==> src/rtl/byte_serializer.sv <==
// Byte FIFO feeding an 8-bit parallel-to-serial shifter that advances on the en bit-rate strobe.
// Back-to-back bytes are emitted without a gap cycle; state and bit count are visible on debug ports.
module byte_serializer #(
  parameter int   DEPTH     = 4,
  parameter logic IDLE_BIT  = 1'b0,
  parameter bit   MSB_FIRST = 1'b1
) (
  input  logic                       clk,
  input  logic                       rst_n,
  input  logic [7:0]                 in_data,
  input  logic                       in_valid,
  output logic                       in_ready,
  input  logic                       en,
  output logic                       dout,
  output logic                       dout_valid,
  output logic                       busy,
  output logic [$clog2(DEPTH):0]     level,
  output logic                       o_dbg_state,
  output logic [3:0]                 o_dbg_cnt
);

  localparam int AW = $clog2(DEPTH);
  localparam int LW = AW + 1;
  localparam logic [LW-1:0] DEPTH_L = LW'(DEPTH);

  typedef enum logic {S_IDLE = 1'b0, S_SHIFT = 1'b1} state_t;

  logic [7:0]    r_mem [DEPTH];
  logic [AW-1:0] r_wr_ptr;
  logic [AW-1:0] r_rd_ptr;
  logic [LW-1:0] r_level;

  state_t        r_state;
  logic [3:0]    r_cnt;
  logic [7:0]    r_shreg;
  logic          r_dout;
  logic          r_dout_valid;

  logic          w_push;
  logic          w_load;
  logic [7:0]    w_head;

  // Handshake: a byte transfers on a rising edge where in_valid && in_ready.
  // in_ready depends only on the registered level, so a full FIFO refuses a
  // push even when the shifter pops in the same cycle.
  assign in_ready = rst_n && (r_level < DEPTH_L);
  assign w_push   = in_valid && in_ready;
  assign w_head   = r_mem[r_rd_ptr];

  // A new byte is loaded from idle, or straight after the 8th bit so bytes abut.
  assign w_load = en && (r_level != '0) &&
                  ((r_state == S_IDLE) || (r_cnt == 4'd8));

  always_ff @(posedge clk) begin
    if (!rst_n) begin
      r_wr_ptr <= '0;
      r_rd_ptr <= '0;
      r_level  <= '0;
    end else begin
      if (w_push) begin
        r_mem[r_wr_ptr] <= in_data;
        r_wr_ptr        <= r_wr_ptr + 1'b1;
      end
      if (w_load) begin
        r_rd_ptr <= r_rd_ptr + 1'b1;
      end
      if (w_push && !w_load) begin
        r_level <= r_level + 1'b1;
      end else if (!w_push && w_load) begin
        r_level <= r_level - 1'b1;
      end
    end
  end

  always_ff @(posedge clk) begin
    if (!rst_n) begin
      r_state      <= S_IDLE;
      r_cnt        <= 4'd0;
      r_shreg      <= 8'd0;
      r_dout       <= IDLE_BIT;
      r_dout_valid <= 1'b0;
    end else if (en) begin
      if (w_load) begin
        r_state      <= S_SHIFT;
        r_cnt        <= 4'd1;
        r_dout_valid <= 1'b1;
        if (MSB_FIRST) begin
          r_dout  <= w_head[7];
          r_shreg <= {w_head[6:0], 1'b0};
        end else begin
          r_dout  <= w_head[0];
          r_shreg <= {1'b0, w_head[7:1]};
        end
      end else if ((r_state == S_SHIFT) && (r_cnt != 4'd8)) begin
        r_cnt <= r_cnt + 4'd1;
        if (MSB_FIRST) begin
          r_dout  <= r_shreg[7];
          r_shreg <= {r_shreg[6:0], 1'b0};
        end else begin
          r_dout  <= r_shreg[0];
          r_shreg <= {1'b0, r_shreg[7:1]};
        end
      end else begin
        r_state      <= S_IDLE;
        r_dout       <= IDLE_BIT;
        r_dout_valid <= 1'b0;
      end
    end
  end

  assign dout        = r_dout;
  assign dout_valid  = r_dout_valid;
  assign level       = r_level;
  assign busy        = (r_state == S_SHIFT) || (r_level != '0);
  assign o_dbg_state = r_state;
  assign o_dbg_cnt   = r_cnt;

endmodule

==> config.mk <==
export PLATFORM = asap7
export DESIGN_NAME = byte_serializer
export DESIGN_NICKNAME = d
export VERILOG_FILES = /design/src/rtl/byte_serializer.sv
export SDC_FILE = /design/constraint.sdc
export NUM_CORES = 1
export LEC_CHECK = 0
export ABC_AREA = 0
export BUFFER_PORTS_ARGS = -buffer_cell BUFx2_ASAP7_75t_R
export CAP_MARGIN = 5
export CORE_UTILIZATION = 30
export CORNER = BC
export DETAILED_ROUTE_END_ITERATION = 12
export PLACE_DENSITY = 0.57
export SKIP_LAST_GASP = 1
export SYNTH_ARGS = -nofsm -noshare
export SYNTH_HDL_FRONTEND = slang
export SYNTH_SLANG_ARGS = --single-unit
==> constraint.sdc <==
# times in ps, capacitances in fF
create_clock -name clk -period 180 [get_ports clk]
set_input_delay 0 -clock clk [delete_from_list [all_inputs] [get_ports clk]]
set_output_delay 0 -clock clk [all_outputs]
set_load 10 [all_outputs]
==> asap7_excerpts/config.mk <==
# Excerpt of asap7/config.mk
# The design's config.mk overrides what is set with ?=.
export DONT_USE_CELLS          = *x1p*_ASAP7* *xp*_ASAP7*
export DONT_USE_CELLS          += SDF* ICG*
export PLACE_DENSITY ?= 0.60
export MIN_ROUTING_LAYER       ?= M2
export MIN_CLK_ROUTING_LAYER   ?= M4
export MAX_ROUTING_LAYER       ?= M7
==> asap7_excerpts/tech.lef <==
# Excerpt of asap7/lef/asap7_tech_1x_201209.lef
LAYER M2
  TYPE ROUTING ;
  DIRECTION HORIZONTAL ;
  WIDTH 0.018 ;
  PITCH 0.045 0.036 ;
END M2
LAYER M3
  TYPE ROUTING ;
  DIRECTION VERTICAL ;
  PITCH 0.036 ;
  WIDTH 0.018 ;
END M3
LAYER M4
  TYPE ROUTING ;
  DIRECTION HORIZONTAL ;
  PITCH 0.048 ;
  WIDTH 0.024 ;
END M4
LAYER M5
  TYPE ROUTING ;
  DIRECTION VERTICAL ;
  PITCH 0.048 ;
  WIDTH 0.024 ;
END M5
LAYER M6
  TYPE ROUTING ;
  DIRECTION HORIZONTAL ;
  PITCH 0.064 ;
  WIDTH 0.032 ;
END M6
LAYER M7
  TYPE ROUTING ;
  DIRECTION VERTICAL ;
  PITCH 0.064 ;
  WIDTH 0.032 ;
  TYPE ROUTING ;
  DIRECTION VERTICAL ;
END M7
# Excerpt of asap7/lef/asap7sc7p5t_28_R_1x_220121a.lef
SITE asap7sc7p5t
  CLASS CORE ;
  SIZE 0.054 BY 0.270 ;
END asap7sc7p5t
==> asap7_excerpts/setRC.tcl <==
# Excerpt of asap7/setRC.tcl
# kohm/um and fF/um, for estimates until the routed wires are extracted.
set_layer_rc -layer M2 -resistance 4.62311E-02 -capacitance 1.84542E-01
set_layer_rc -layer M3 -resistance 3.63251E-02 -capacitance 1.53955E-01
set_layer_rc -layer M4 -resistance 2.03083E-02 -capacitance 1.89434E-01
set_layer_rc -layer M5 -resistance 1.93005E-02 -capacitance 1.71593E-01
set_layer_rc -layer M6 -resistance 1.18619E-02 -capacitance 1.76146E-01
set_layer_rc -layer M7 -resistance 1.25311E-02 -capacitance 1.47030E-01
set_wire_rc -signal -resistance 3.23151E-02 -capacitance 1.73323E-01
set_wire_rc -clock -resistance 5.13971E-02 -capacitance 1.44549E-01
==> asap7_excerpts/cells.lib <==
/* Excerpt of the cell library that the flow read, with its values unchanged. It holds, for a
   selection of cell families, the type with the most total area after synthesis of run 1. Some
   cells of the worst setup path after layout of run 1 are included. Some of that path's arcs have
   their delay table, with only the index points near the path's slews and loads. Of an arc's
   conditions, only those that set its delay on the path are kept. Further tables are examples, with
   their first few index points only. All files have the units and conditions of the first.
   Everything else is left out. */
/* asap7/lib/NLDM/asap7sc7p5t_AO_RVT_FF_nldm_211120.lib.gz */
library (asap7sc7p5t_AO_RVT_FF_nldm_211120) {
  delay_model : table_lookup;
  capacitive_load_unit (1,ff);
  leakage_power_unit : "1pW";
  time_unit : "1ps";
  voltage_unit : "1V";
  input_threshold_pct_fall : 50;
  input_threshold_pct_rise : 50;
  nom_temperature : 0;
  nom_voltage : 0.77;
  output_threshold_pct_fall : 50;
  output_threshold_pct_rise : 50;
  slew_lower_threshold_pct_fall : 10;
  slew_lower_threshold_pct_rise : 10;
  slew_upper_threshold_pct_fall : 90;
  slew_upper_threshold_pct_rise : 90;
  operating_conditions (PVT_0P77V_0C) {
    process : 1;
    temperature : 0;
    voltage : 0.77;
  }
  lu_table_template (delay_template_7x7_x1) {
    variable_1 : input_net_transition;
    variable_2 : total_output_net_capacitance;
  }
  cell (AO21x1_ASAP7_75t_R) {
    area : 0.08748;
    leakage_power () {
      value : 82.0151;
    }
    pin (Y) {
      direction : output;
      function : "(A1 * A2) + (B)";
      max_capacitance : 46.08;
      timing () {
        related_pin : "B";
        timing_sense : positive_unate;
        timing_type : combinational;
        when : "(!A1 * A2)";
        cell_fall (delay_template_7x7_x1) {
          index_1 ("10, 20");
          index_2 ("0.72, 1.44");
          values ( \
            "16.1007, 18.2854", \
            "18.1893, 20.3957" \
          );
        }
      }
    }
    pin (A1) {
      direction : input;
      capacitance : 0.620008;
    }
    pin (A2) {
      direction : input;
      capacitance : 0.634173;
    }
    pin (B) {
      direction : input;
      capacitance : 0.634463;
    }
  }
}
/* asap7/lib/NLDM/asap7sc7p5t_OA_RVT_FF_nldm_211120.lib.gz */
library (asap7sc7p5t_OA_RVT_FF_nldm_211120) {
  cell (OA211x2_ASAP7_75t_R) {
    area : 0.11664;
    leakage_power () {
      value : 109.87;
    }
    pin (Y) {
      direction : output;
      function : "(A1 * B * C) + (A2 * B * C)";
      max_capacitance : 92.16;
    }
    pin (A1) {
      direction : input;
      capacitance : 0.541166;
    }
    pin (A2) {
      direction : input;
      capacitance : 0.570419;
    }
    pin (B) {
      direction : input;
      capacitance : 0.437017;
    }
    pin (C) {
      direction : input;
      capacitance : 0.447261;
    }
  }
}
/* asap7/lib/NLDM/asap7sc7p5t_SIMPLE_RVT_FF_nldm_211120.lib.gz */
library (asap7sc7p5t_SIMPLE_RVT_FF_nldm_250407) {
  lu_table_template (delay_template_7x7) {
    variable_1 : input_net_transition;
    variable_2 : total_output_net_capacitance;
  }
  cell (AND2x2_ASAP7_75t_R) {
    area : 0.08748;
    pin (Y) {
      direction : output;
      function : "(A * B)";
      max_capacitance : 92.16;
      timing () {
        related_pin : "A";
        timing_sense : positive_unate;
        timing_type : combinational;
        cell_rise (delay_template_7x7) {
          index_1 ("20, 40, 80");
          index_2 ("1.44, 2.88");
          values ( \
            "17.3846, 19.9057", \
            "19.8962, 22.4671", \
            "23.2849, 25.939" \
          );
        }
      }
    }
    pin (A) {
      direction : input;
      capacitance : 0.565527;
    }
    pin (B) {
      direction : input;
      capacitance : 0.577011;
    }
  }
  cell (FAx1_ASAP7_75t_R) {
    area : 0.20412;
    pin (CON) {
      direction : output;
      function : "(!A * !B) + (!A * !CI) + (!B * !CI)";
      max_capacitance : 46.08;
      timing () {
        related_pin : "CI";
        timing_sense : negative_unate;
        timing_type : combinational;
        when : "(A * !B)";
        cell_fall (delay_template_7x7) {
          index_1 ("10, 20");
          index_2 ("0.72, 1.44");
          values ( \
            "12.4386, 15.5025", \
            "15.3452, 18.5059" \
          );
        }
      }
    }
    pin (SN) {
      direction : output;
      function : "(A * B * !CI) + (A * !B * CI) + (!A * B * CI) + (!A * !B * !CI)";
      max_capacitance : 46.08;
    }
    pin (A) {
      direction : input;
      capacitance : 2.04328;
    }
    pin (B) {
      direction : input;
      capacitance : 2.24198;
    }
    pin (CI) {
      direction : input;
      capacitance : 1.65129;
    }
  }
  cell (NAND3x1_ASAP7_75t_R) {
    area : 0.16038;
    pin (Y) {
      direction : output;
      function : "(!A) + (!B) + (!C)";
      max_capacitance : 46.08;
      timing () {
        related_pin : "B";
        timing_sense : negative_unate;
        timing_type : combinational;
        cell_rise (delay_template_7x7) {
          index_1 ("20, 40, 80");
          index_2 ("1.44, 2.88");
          values ( \
            "16.2046, 20.2144", \
            "21.4435, 26.4983", \
            "29.159, 35.8244" \
          );
        }
      }
    }
    pin (A) {
      direction : input;
      capacitance : 1.42068;
    }
    pin (B) {
      direction : input;
      capacitance : 1.38196;
    }
    pin (C) {
      direction : input;
      capacitance : 1.33341;
    }
  }
  cell (NOR2x1_ASAP7_75t_R) {
    area : 0.08748;
    cell_leakage_power : 45.8729;
    leakage_power () {
      value : 45.8729;
    }
    pin (Y) {
      direction : output;
      function : "(!A * !B)";
      max_capacitance : 46.08;
    }
    pin (A) {
      direction : input;
      capacitance : 1.08944;
    }
    pin (B) {
      direction : input;
      capacitance : 1.10419;
    }
  }
}
/* asap7/lib/NLDM/asap7sc7p5t_SEQ_RVT_FF_nldm_220123.lib */
library (asap7sc7p5t_SEQ_RVT_FF_nldm_220123) {
  power_lut_template (passive_power_template_7x1) {
    variable_1 : input_transition_time;
  }
  cell (DFFHQNx1_ASAP7_75t_R) {
    area : 0.2916;
    leakage_power () {
      value : 150.698;
    }
    pin (QN) {
      direction : output;
      function : "IQN";
      max_capacitance : 46.08;
    }
    pin (CLK) {
      direction : input;
      capacitance : 0.52201;
      internal_power () {
        when : "(!D * !QN)";
        fall_power (passive_power_template_7x1) {
          index_1 ("5, 10");
          values ( \
            "0.729938, 0.724046" \
          );
        }
      }
    }
    pin (D) {
      direction : input;
      capacitance : 0.62135;
    }
    ff (IQN,IQNN) {
      clocked_on : "CLK";
      next_state : "!D";
    }
  }
}
After elaboration in Yosys (flattened, before gate mapping) --
Memories as Yosys holds them, arrays and structs flattened. A register that Yosys moved wholly into a read port is not among the register bits. Index checks and enable logic that the tools add are counted.
Cells by class: reductions and logical operators 16, add/subtract/negate cells 5, bitwise logic cells 1, equality and inequality tests 3, multiplexer cells 15, order comparisons 1
Operators with widths (number):
- 8-bit 2-to-1 mux | 2
- 4-bit 2-to-1 mux | 2
- 1-bit logical AND | 7
- 1-bit 2-to-1 mux | 7
- 3-bit 2-to-1 mux | 2
- 2-bit by 1-bit adder with 2-bit output, second input constant | 2
- 4-bit by 1-bit adder with 4-bit output, second input constant | 1
- 4-bit equality test, second input constant | 1
- 2-bit 2-to-1 mux | 2
- 4-bit inequality test, second input constant | 1
- 2-bit AND reduction | 2
- 2-bit nonzero test | 2
- 3-bit by 1-bit adder with 3-bit output, second input constant | 1
- 3-bit less-than comparator, second input constant | 1
- 3-bit nonzero test | 1
- 3-bit by 1-bit subtractor with 3-bit output, second input constant | 1
- 1-bit logical NOT | 2
- 1-bit logical OR | 2
- 2-bit inequality test, second input constant | 1
- 1-bit inverter | 1
Storage, ports and cells: bits in writable memories 32, output and inout bits 12, word-level logic and storage cells 49, bits of input ports 12, register bits 21, memories kept 1
Memories:
- r_mem | depth 4, bits a word 8, read ports 1, clocked after memory_dff 1, wr ports 1, line 28 | logic [7:0] r_mem [DEPTH];

Longest topological paths before layout --
Gate-level depths: netlist of run 1.
depth in word-level cells 7, mapped depth 9, depth with buffers taken out 7

Worst setup path after synthesis of run 1 --
No wires, ideal clock.
kind reg-to-reg, from register r_cnt[3] (netlist: o_dbg_cnt[3]), to register r_level[1] (netlist: level[1]), library setup time 10.1 ps, clock period less this slack 225.1 ps, stages on the path, launching flop included 9, buffers on the path 1, required time 169.9 ps, setup slack -45.1 ps, arrival 215.0 ps, path through DFFHQNx1 > INVx1 > AO31x2 > AO21x1 > BUFx6f > FAx1 > INVx1 > AO21x1 > OA211x2
On the way: cells in the longest elaborated chain, start to end 6, elaborated cells between the ends (all ways) 8, classes of those cells 1 x eq/ne; 1 x mux; 6 x reduce/logical
RTL lines:
- start, declared | line 34 | logic [3:0] r_cnt;
- start signal, assigned | line 95 | r_cnt <= r_cnt + 4'd1;
- 4-bit equality test * | line 52 | ((r_state == S_IDLE) || (r_cnt == 4'd8));
- 1-bit logical OR * | line 52
- 1-bit logical AND * | line 51 | assign w_load = en && (r_level != '0) &&
- 1-bit logical NOT | line 67 | if (w_push && !w_load) begin
- 1-bit logical AND | line 67
- 3-bit 2-to-1 mux / 2-bit nonzero test (equally long branches)
- end signal, assigned | line 68 | r_level <= r_level + 1'b1;
- end signal, assigned | line 70 | r_level <= r_level - 1'b1;
- end, declared | line 31 | logic [LW-1:0] r_level;
Mark *: on every way between the ends. The rest lies on a longest branch, timed or not. A chain may end at the register's enable or synchronous reset.

Worst setup path in the final report of run 1 --
from register r_level[2] (netlist: level[2]), to register r_level[1] (netlist: level[1])
On the way: cells in the longest elaborated chain, start to end 6, elaborated cells between the ends (all ways) 12, classes of those cells 1 x order compare; 1 x mux; 10 x reduce/logical
RTL lines (line):
- 3-bit less-than comparator / 3-bit nonzero test (equally long branches) | 46, 51
- 1-bit logical AND (on tied branches) | 46, 51
- 1-bit logical AND (on tied branches) | 47, 51
- 1-bit logical NOT (on tied branches) | 69, 67
- 1-bit logical AND (on tied branches) | 69, 67
- 2-bit nonzero test (no source line) / 3-bit 2-to-1 mux (equally long branches)
Parallel ways exist; a longest one is shown, timed or not.

The excerpt's cells in the synthesized netlist of run 1 --
Cells by type:
- DFFHQNx1 | number 54, area of all instances 15.746 µm²
- AO21x1 | number 48, area of all instances 4.199 µm²
- NOR2x1 | number 34, area of all instances 2.974 µm²
- OA211x2 | number 18, area of all instances 2.100 µm²
- AND2x2 | number 10, area of all instances 0.875 µm²
- FAx1 | number 1, area of all instances 0.204 µm²
- NAND3x1 | number 1, area of all instances 0.160 µm²
- types not in the excerpt (23) | number 135, area of all instances 11.329 µm²
- all cells | number 301, area of all instances 37.587 µm²

Slew, load and delay along the final worst setup path of run 1 --
Loads are pin plus wire capacitance. Wire resistance can move a delay away from a plain table lookup.
Launch: kind reg-to-reg, clock arrival at the launching flip-flop 43.3 ps
Arcs:
- DFFHQNx2 | timing arc CLK to QN, edges rise to fall, input wire delay 0.0 ps, slew at the input 22.5 ps, load capacitance 3.35 fF, arc delay 49.8 ps, output arrival 93.1 ps
- NAND3x1 | timing arc B to Y, edges fall to rise, input wire delay 0.2 ps, slew at the input 22.4 ps, load capacitance 1.69 fF, arc delay 17.5 ps, output arrival 110.8 ps
- AND2x2 | timing arc A to Y, edges rise to rise, input wire delay 0.1 ps, slew at the input 21.8 ps, load capacitance 1.42 fF, arc delay 17.6 ps, output arrival 128.5 ps
- AO21x2 | timing arc A1 to Y, edges rise to rise, input wire delay 0.1 ps, slew at the input 8.5 ps, load capacitance 2.60 fF, arc delay 17.6 ps, output arrival 146.2 ps
- FAx1 | timing arc CI to CON, edges rise to fall, input wire delay 0.2 ps, slew at the input 12.0 ps, load capacitance 1.38 fF, arc delay 15.8 ps, output arrival 162.2 ps
- FAx1 | timing arc CON to SN, edges fall to rise, input wire delay 0.0 ps, slew at the input 26.5 ps, load capacitance 0.82 fF, arc delay 14.5 ps, output arrival 176.7 ps
- INVx1 | timing arc A to Y, edges rise to fall, input wire delay 0.1 ps, slew at the input 28.0 ps, load capacitance 0.76 fF, arc delay 8.3 ps, output arrival 185.1 ps
- AO21x1 | timing arc B to Y, edges fall to fall, input wire delay 0.1 ps, slew at the input 10.0 ps, load capacitance 0.57 fF, arc delay 15.6 ps, output arrival 200.8 ps
- OA211x2 | timing arc B to Y, edges fall to fall, input wire delay 0.0 ps, slew at the input 6.5 ps, load capacitance 0.68 fF, arc delay 24.5 ps, output arrival 225.4 ps
At the end point: arrival 225.4 ps, required time 223.2 ps, setup slack -2.3 ps

==> results of run 1 <==
per-stage QoR:
stage / power [W] / setup slack, ps / cells / TNS (ps) / cell area (um^2)
finish: 0.001911 / -2.285 / 446 / -2.285 / 45.45
global route: 0.001974 / -7.615 / 446 / -11.65 / 45.45
CTS: 0.001919 / -3.980 / 446 / -4.804 / 45.42
detailed placement: 0.001686 / -7.807 / 412 / -7.807 / 42.70
global placement: 0.001683 / -5.434 / 412 / -5.434 / 42.70
floorplan: 0.001523 / -25.96 / 301 / -43.01 / 37.72
cell usage after synthesis:
| library cell | count |
|---|---|
| DFFHQNx1 | 54 |
| AO21x1 | 48 |
| INVx1 | 39 |
| NOR2x1 | 34 |
| NAND2x1 | 23 |
| OA211x2 | 18 |
| OA21x2 | 14 |
| AND3x1 | 13 |
| BUFx3 | 11 |
| AND2x2 | 10 |
| OR4x1 | 7 |
| BUFx2 | 5 |
| AND4x1 | 3 |
| OR3x1 | 3 |
| XNOR2x2 | 3 |
| BUFx6f | 2 |
| AND2x4 | 1 |
| AND3x2 | 1 |
| AND5x1 | 1 |
| AO31x2 | 1 |
| AO32x1 | 1 |
| AOI211x1 | 1 |
| AOI21x1 | 1 |
| BUFx4f | 1 |
| FAx1 | 1 |
| INVx2 | 1 |
| NAND3x1 | 1 |
| NOR2x2 | 1 |
| OA31x2 | 1 |
| OAI21x1 | 1 |
cell families (layout without fill, tap and decap cells):
| logic type | Yosys count | count (layout) | share of synthesized area (%) |
|---|---|---|---|
| DFF | 54 | 54 | 41.89 |
| AOI/OAI and AO/OA | 86 | 86 | 23.16 |
| and+or+nand+nor | 98 | 98 | 23.82 |
| buffers and inverters | 59 | 122 | 9.310 |
| xor gates and xnor gates | 3 | 3 | 1.280 |
| adders and majority gates | 1 | 1 | 0.5431 |
worst register-to-register path: stages (launching register included):
cell and delay [ps]:
DFFHQNx2 50, NAND3x1 18, AND2x2 18, AO21x2 18, FAx1 31, INVx1 8, AO21x1 16, OA211x2 25
cell type report:
| cell class | instances | area share, % |
|---|---|---|
| multi-input combinational | 188 | 40.55 |
| clock buffer | 6 | 1.380 |
| sequential | 54 | 34.71 |
| tap | 82 | 5.261 |
| clock inverter | 1 | 0.1604 |
| inverter | 40 | 3.978 |
| timing repair buffer | 75 | 13.96 |
power by group:
part           total (W)  internal [W]  leakage (nW)  switching (W)
clock network   0.000226     0.0000839         0.516       0.000142
registers       0.000811      0.000704          8.28       0.000106
logic           0.000874      0.000463          20.0       0.000411
state kept, by name (all words and copies together) (netlist names), named ones only:
signal and flops:
r_wr_ptr 2, level 3, r_shreg 7, r_rd_ptr 2, dout_valid 1, r_mem 32
dout 1, o_dbg_cnt 4
worst paths after layout:
| kind | startpoint | end | slack (ps) | cells past startpoint |
|---|---|---|---|---|
| setup / recovery | level[2] | level[1] | -2 | 7 |
| hold / removal | en | o_dbg_cnt[0] | 3 | 4 |
| setup reg to reg | level[2] | level[1] | -2 | 7 |
| hold reg to reg | r_rd_ptr[1] | flop | 46 | 3 |
repair_timing:
| action | CTS | global route |
|---|---|---|
| endpoints found under the setup margin | 2 | 2 |
| pin swaps | 4 | 2 |
| gates resized for setup | 3 | 1 |
| hold buffers | 27 | 0 |
| setup buffers | 0 | 0 |
| hold endpoints to repair | 39 | 0 |
layer usage:
metal	global-route usage (%)	part of all wire, %	vias up
M4	1.424	5.6	14
M1	-	-	1116
M2	11.42	47	1330
M3	9.279	46	87
M5	0.9372	1.7	0
M6	0	0	0
M7	0	0	-
==> flow_summary.ini, run 1 <==
[finish]
multi_input_area_um2 = 18.43
fin_nets = 377
utilization_pct = 36.91
seq_area_um2 = 15.78
fillers = 619
most-common-layout-cells = 52 x DFFHQNx1, 49 x BUFx2, 47 x AO21x1
antennaDiodeCount = 0
synthToLayoutAreaGrowth_pct = 20.91
layout-drive-gt1-share_pct = 38.19
final_common_cell = DFFHQNx1

[synthesis]
ys_ff_latch = 54
ys_warn_count = 1
avgSynthCellArea_um2 = 0.1249
syn_inst = 301
netlist_top_cells_area = DFFHQNx1 42%, AO21x1 11%, NOR2x1 7.9%, OA211x2 5.6%, NAND2x1 5.4%
synth_area_um2 = 37.59
synth.distinct_cells = 30
yosysTopAreaCell = DFFHQNx1
syn-num-nets = 314
yosysSeqAreaShare_pct = 41.89
synth_top_area_share_pct = 41.89

[global_route]
grt_pass1_wl_mm = 1.098
grt_pass1_vias = 2476
grt_max_degree = 33
overflow = 0
grt_util_all_layers_pct = 4.728

[detailed_routing]
dr.pass1.iters = 3
viasPerCell = 5.711
dr_wl_m3_um = 305
antenna_left = 0
drc = 0
first_iter_violations = 35
wl_m4_um = 37
vias = 2547
wire_per_inst_um = 1.491
drt-total-wl_um = 665
m2_length_um = 311

[timing]
grt_setup_unrepaired = yes
worstMarginPinSlew_ps = 46.42
period_share_pct = 101.3
fmax_mhz = 5486
timing.hold.ws_ps = 3.236
drv_slew = 0
finClkSkew_ps = 2.992
hold_viol = 0
min_period_ps = 182.3
setup_slack_ps = -2.285
maxSlewHeadroom_pct = 85.49
setup_viol = 1

[critical_path]
required_ps = 223
crit_type = reg -> reg
setup.worst_path.start_class = flop
arrival_ps = 225
crit_family = compound AO/OA/AOI/OAI gates
max_stage_delay_ps = 50
crit_slowest_cell = DFFHQNx2
worst-path-max-fanout = 3
endpoint_kind = flop
crit_chain = NAND3x1, AND2x2, AO21x2, FAx1, INVx1, AO21x1, OA211x2
path_buf_inv = 1

[cts]
clock_sinks = 54
cts_root_buf = BUFx4
clock_path_buffers = 2
clk_latency_ps = 44
numCtsBuffers = 5
cts_tree = built
cts.reportedPaths.clkPinSlew_ps = 23
cts_max_level = 2

[floorplanning]
initial_core_util_pct = 30.52
io_pins = 24
fp-row-count = 41
die_area_um2 = 174.1
core_um2 = 123.1
die_width_um = 13.19
die_h_um = 13.19

[hold_path]
hold_class = in -> reg

[place]
gp_congestion = 0.5230
dp_hpwl_um = 469.9
numPortBuffers = 23

[run]
cap_viol_max_count = 0

[power]
power.leakage_nw = 28.77
max-vdd-ir-drop_uv = 14010
power_density_mw_per_mm2 = 42050

[status]
status = complete, but fails checks
violations = setup timing
No activity file was read; power rests on OpenSTA's default activity.
==> run 2, diff against run 1 <==
==> constraint.sdc (replaced) <==
# times in ps, capacitances in fF
create_clock -name clk -period 150 [get_ports clk]
set_input_delay 0 -clock clk [delete_from_list [all_inputs] [get_ports clk]]
set_output_delay 0 -clock clk [all_outputs]
set_load 10 [all_outputs]
==> flow_summary.ini, run 2 (synthesized netlist as in run 1, its figures left out) <==
[power]
max-vdd-ir-drop_uv = 18040
total_power_w = 0.002650
power_density_mw_per_mm2 = 50480
power.leakage_nw = 37.99

[place]
place_inst = 418
dp_hpwl_um = 472.4
gp_congestion = 0.5194
dp_slack_ps = -43.59
placed_cell_area_um2 = 43.24
numPortBuffers = 23

[global_route]
grt_util_all_layers_pct = 5.383
grt_pass1_vias = 2560
grt_max_degree = 33
overflow = 0
grt_pass1_wl_mm = 1.203

[cts]
clk_latency_ps = 46
clock_sinks = 54
cts_max_level = 2
cts.reportedPaths.clkPinSlew_ps = 22
cts_root_buf = BUFx4
cts_tree = built
numCtsBuffers = 5
clock_path_buffers = 2

[critical_path]
worst-path-max-fanout = 3
required_ps = 196
arrival_ps = 229
crit_type = reg -> reg
endpoint_kind = flop
setup.worst_path.start_class = flop
reg2reg_slack_ps = -32

[floorplanning]
die_area_um2 = 174.1
fp-row-count = 41
die_width_um = 13.19
core_um2 = 123.1
io_pins = 24
die_h_um = 13.19
initial_core_util_pct = 30.52

[status]
violations = setup timing
status = complete, but fails checks

[finish]
most-common-layout-cells = 52 x DFFHQNx1, 46 x AO21x1, 43 x BUFx2
finalInstanceArea_um2 = 52.50
antennaDiodeCount = 0
synthToLayoutAreaGrowth_pct = 39.68
largest_register_ffs = 32
fin_cells = 471
layout-drive-gt1-share_pct = 52.44
largest-register = r_mem
seq_area_um2 = 15.78
final_common_cell = DFFHQNx1
fillers = 617
multi_input_area_um2 = 20.94
fin_nets = 401

[detailed_routing]
wire_per_inst_um = 1.701
drt-total-wl_um = 801
vias = 2750
first_iter_violations = 50
dr.pass1.iters = 3
viasPerCell = 5.839
drc = 0
antenna_left = 0

[timing]
drv_slew = 0
maxSlewHeadroom_pct = 86.01
period_share_pct = 121.6
hold_viol = 0
setup_slack_ps = -32.33
finClkSkew_ps = 3.973
setup_viol = 55
grt_setup_unrepaired = yes
worstMarginPinSlew_ps = 44.78
min_period_ps = 182.3
fmax_mhz = 5484
finalSetupTns_ps = -882.8

[run]
cap_viol_max_count = 0

[hold_path]
hold_class = in -> reg
-- run 2: changes by cell type in the layout (fill, tap and decap cells not counted), moves of 4 or more --
| cell | before | now |
|---|---|---|
| AND3x1 | 12 | 8 |
| AND3x4 | 0 | 5 |
| BUFx12f | 0 | 6 |
| BUFx2 | 49 | 43 |
| BUFx3 | 17 | 28 |
| BUFx6f | 8 | 19 |
| NOR2x1 | 34 | 5 |
| NOR2x2 | 1 | 30 |
-- run 2: worst paths after layout --
| check | cells after the start | to | start |
|---|---|---|---|
| worst min register to register | 3 | flop | r_rd_ptr[1] |
| worst max register to register | 7 | level[1] | level[1] |
| worst min-delay path | 4 | dout | en |
| worst max-delay path | 7 | level[1] | level[1] |
-- run 2: critical path, cell delays in order, from the launching register on --
cell and delay, ps:
DFFHQNx1 48, NAND3x1 21, AND2x2 18, AO21x2 18, FAx1 30, INVx1 8
AO21x1 15, OA211x2 25
-- run 2: cell type report --
class	instances	share of cell area, %
tap	82	4.554
timing repair buffer	99	19.83
multi-input combinational	188	39.88
clock inverter	1	0.1389
clock buffer	7	1.944
sequential	54	30.05
inverter	40	3.610
-- run 2: what timing repair did --
| item | CTS | global route |
|---|---|---|
| setup buffers | 8 | 6 |
| pin swaps | 13 | 11 |
| hold buffers | 26 | 0 |
| endpoints found under the hold margin | 38 | 0 |
| gates cloned | 5 | 3 |
| setup endpoints to repair | 57 | 60 |
| resized for setup | 58 | 48 |
-- run 2: per-layer routing --
metal	share of wire (%)	vias to the layer above	track usage (%)	routed length [um]
M1	-	1165	-	-
M2	42	1466	13.02	340
M3	50	102	10.46	397
M4	5.9	17	1.266	47
M5	2.0	0	1.546	16
M6	0	0	0	0
M7	0	-	0	0
-- run 2: where the power goes --
group	internal, W	switching (W)	leakage, nW
clock network	0.000181	0.000182	0.930
logic	0.000721	0.000547	28.8
registers	0.000846	0.000172	8.28
-- run 2: per-stage QoR --
stage | utilization, % | hold slack (ps)
after global placement | 35.12 | 19.31
final | 42.64 | 3.459
after detailed placement | 35.12 | 19.67
after global routing | 42.64 | 3.922
after floorplan | - | 3.579
after CTS | 40.41 | 3.930
==> run 3, diff against run 2 <==
--- a/config.mk
+++ b/config.mk
@@ -8,6 +8,7 @@
 export ABC_AREA = 0
 export BUFFER_PORTS_ARGS = -buffer_cell BUFx2_ASAP7_75t_R
 export CAP_MARGIN = 5
+export CORE_MARGIN = 0.75
 export CORE_UTILIZATION = 30
 export CORNER = BC
 export DETAILED_ROUTE_END_ITERATION = 12
==> flow_summary.ini, run 3 (synthesized netlist as in run 1, its figures left out) <==
[critical_path]
max_stage_delay_ps = 51
required_ps = 197
arrival_ps = 228
reg2reg_slack_ps = -31
r2r_end = level[1]
r2r_start = level[2]
crit_slowest_cell = DFFHQNx2
critPathLaunch = level[2]
worst-path-max-fanout = 4
reg2reg_depth = 7
crit_type = reg -> reg
cp-endpoint = level[1]
crit_chain = NAND3x1, AND2x2, AO21x2, FAx1, INVx1, AO21x1, OA211x2
setup.worst_path.start_class = flop
endpoint_kind = flop

[status]
status = complete, but fails checks
violations = setup timing

[place]
gp_congestion = 0.5235
placed_cell_area_um2 = 43.30
dp_hpwl_um = 466.4
numPortBuffers = 23

[detailed_routing]
m2_length_um = 323
dr.pass1.iters = 3
drc = 0
dr_wl_m3_um = 308
vias = 2676
viasPerCell = 5.780
antenna_left = 0
wl_m4_um = 42
drt-total-wl_um = 686
first_iter_violations = 67
wire_per_inst_um = 1.482

[cts]
clock_path_buffers = 2
clk_latency_ps = 45
cts_tree = built
cts_max_level = 2
cts_root_buf = BUFx4
numCtsBuffers = 5
cts.reportedPaths.clkPinSlew_ps = 24
clock_sinks = 54

[timing]
hold_viol = 0
drv_slew = 0
worstMarginPinSlew_ps = 45.41
fmax_mhz = 5537
finalSetupTns_ps = -546.6
period_share_pct = 120.4
setup_viol = 55
grt_setup_unrepaired = yes
setup_slack_ps = -30.60
finClkSkew_ps = 3.253
maxSlewHeadroom_pct = 85.81
min_period_ps = 180.6

[finish]
antennaDiodeCount = 0
multi_input_area_um2 = 18.66
fin_nets = 394
largest_register_ffs = 32
final_common_cell = DFFHQNx1
finalInstanceArea_um2 = 48.33
seq_area_um2 = 15.78
most-common-layout-cells = 52 x DFFHQNx1, 46 x AO21x1, 40 x BUFx2
layout-drive-gt1-share_pct = 43.04
synthToLayoutAreaGrowth_pct = 28.59
largest-register = r_mem
utilization_pct = 39.06
fillers = 592

[hold_path]
hold_class = in -> reg

[global_route]
grt_pass1_vias = 2572
overflow = 0
grt_max_degree = 32
grt_pass1_wl_mm = 1.151
grt_util_all_layers_pct = 5.483

[floorplanning]
die_area_um2 = 161.1
initial_core_util_pct = 30.38
fp-row-count = 41
die_width_um = 12.69
io_pins = 24
core_um2 = 123.7
die_h_um = 12.69

[power]
power_density_mw_per_mm2 = 50540
max-vdd-ir-drop_uv = 18010
power.leakage_nw = 32.72

[run]
cap_viol_max_count = 0
[run 3: cell count changes in the layout (fill, tap and decap cells not counted), sizes merged]
cell and change:
INV +1, BUF -9
[run 3: worst min-delay path by stage]
stage,from,to,slack (ps),cells after the start
2_1_floorplan,in_data[0],r_mem[0][0],4,1
3_3_place_gp,in_data[4],r_mem[1][4],19,2
3_5_place_dp,in_data[4],r_mem[1][4],20,2
4_1_cts,in_valid,r_wr_ptr[0],4,4
5_1_grt,in_valid,r_wr_ptr[1],4,5
6_report,in_data[3],r_mem[1][3],5,5
[run 3: repair_timing]
action	in CTS	in global routing
pin swaps	12	8
endpoints found under the setup margin	58	62
resized for setup	25	28
cloned	0	0
endpoints found under the hold margin	42	0
setup buffers	10	4
hold buffers	26	0
[run 3: final cells by class]
class	instances	area share (%)
well taps	82	4.947
clock inverters	2	0.3620
multi-input cells	188	38.61
clock buffers	5	1.056
inverters	40	4.042
repair buffers	92	18.34
flip-flops and latches	54	32.64
[run 3: metrics by stage]
step / power, W / worst slack [ps] / hold WS (ps) / cells
finish: 0.002443 / -30.60 / 4.796 / 463
global route: 0.002531 / -35.89 / 4.320 / 463
CTS: 0.002416 / -30.50 / 3.766 / 461
detailed placement: 0.002035 / -38.41 / 19.50 / 418
global placement: 0.002032 / -36.51 / 19.30 / 418
floorplan: 0.001833 / -55.96 / 3.579 / 301
[run 3: critical path, delay by kind of cell (launching register included)]
kind | cells | cell delay (ps)
AO/OA/AOI/OAI | 3 | 58
flip-flops | 1 | 51
AND/OR/NAND/NOR | 2 | 35
adder cells (fa/ha/maj) | 1 | 29
buffers and inverters | 1 | 8
[run 3: per-layer routing]
| metal | global-route usage [%] | part of all wire, % | up-vias |
|---|---|---|---|
| M7 | 0 | 0 | - |
| M6 | 0 | 0 | 0 |
| M5 | 1.367 | 1.7 | 0 |
| M4 | 1.702 | 6.1 | 14 |
| M3 | 10.20 | 45 | 95 |
| M2 | 13.54 | 47 | 1417 |
| M1 | - | - | 1150 |
[run 3: where the power goes]
group / internal (W) / total [W] / switching [W]
Clock: 0.0000906 / 0.000273 / 0.000183
Sequential: 0.000845 / 0.000975 / 0.000130
Combinational: 0.000663 / 0.00119 / 0.000531
Total: 0.00160 / 0.00244 / 0.000844
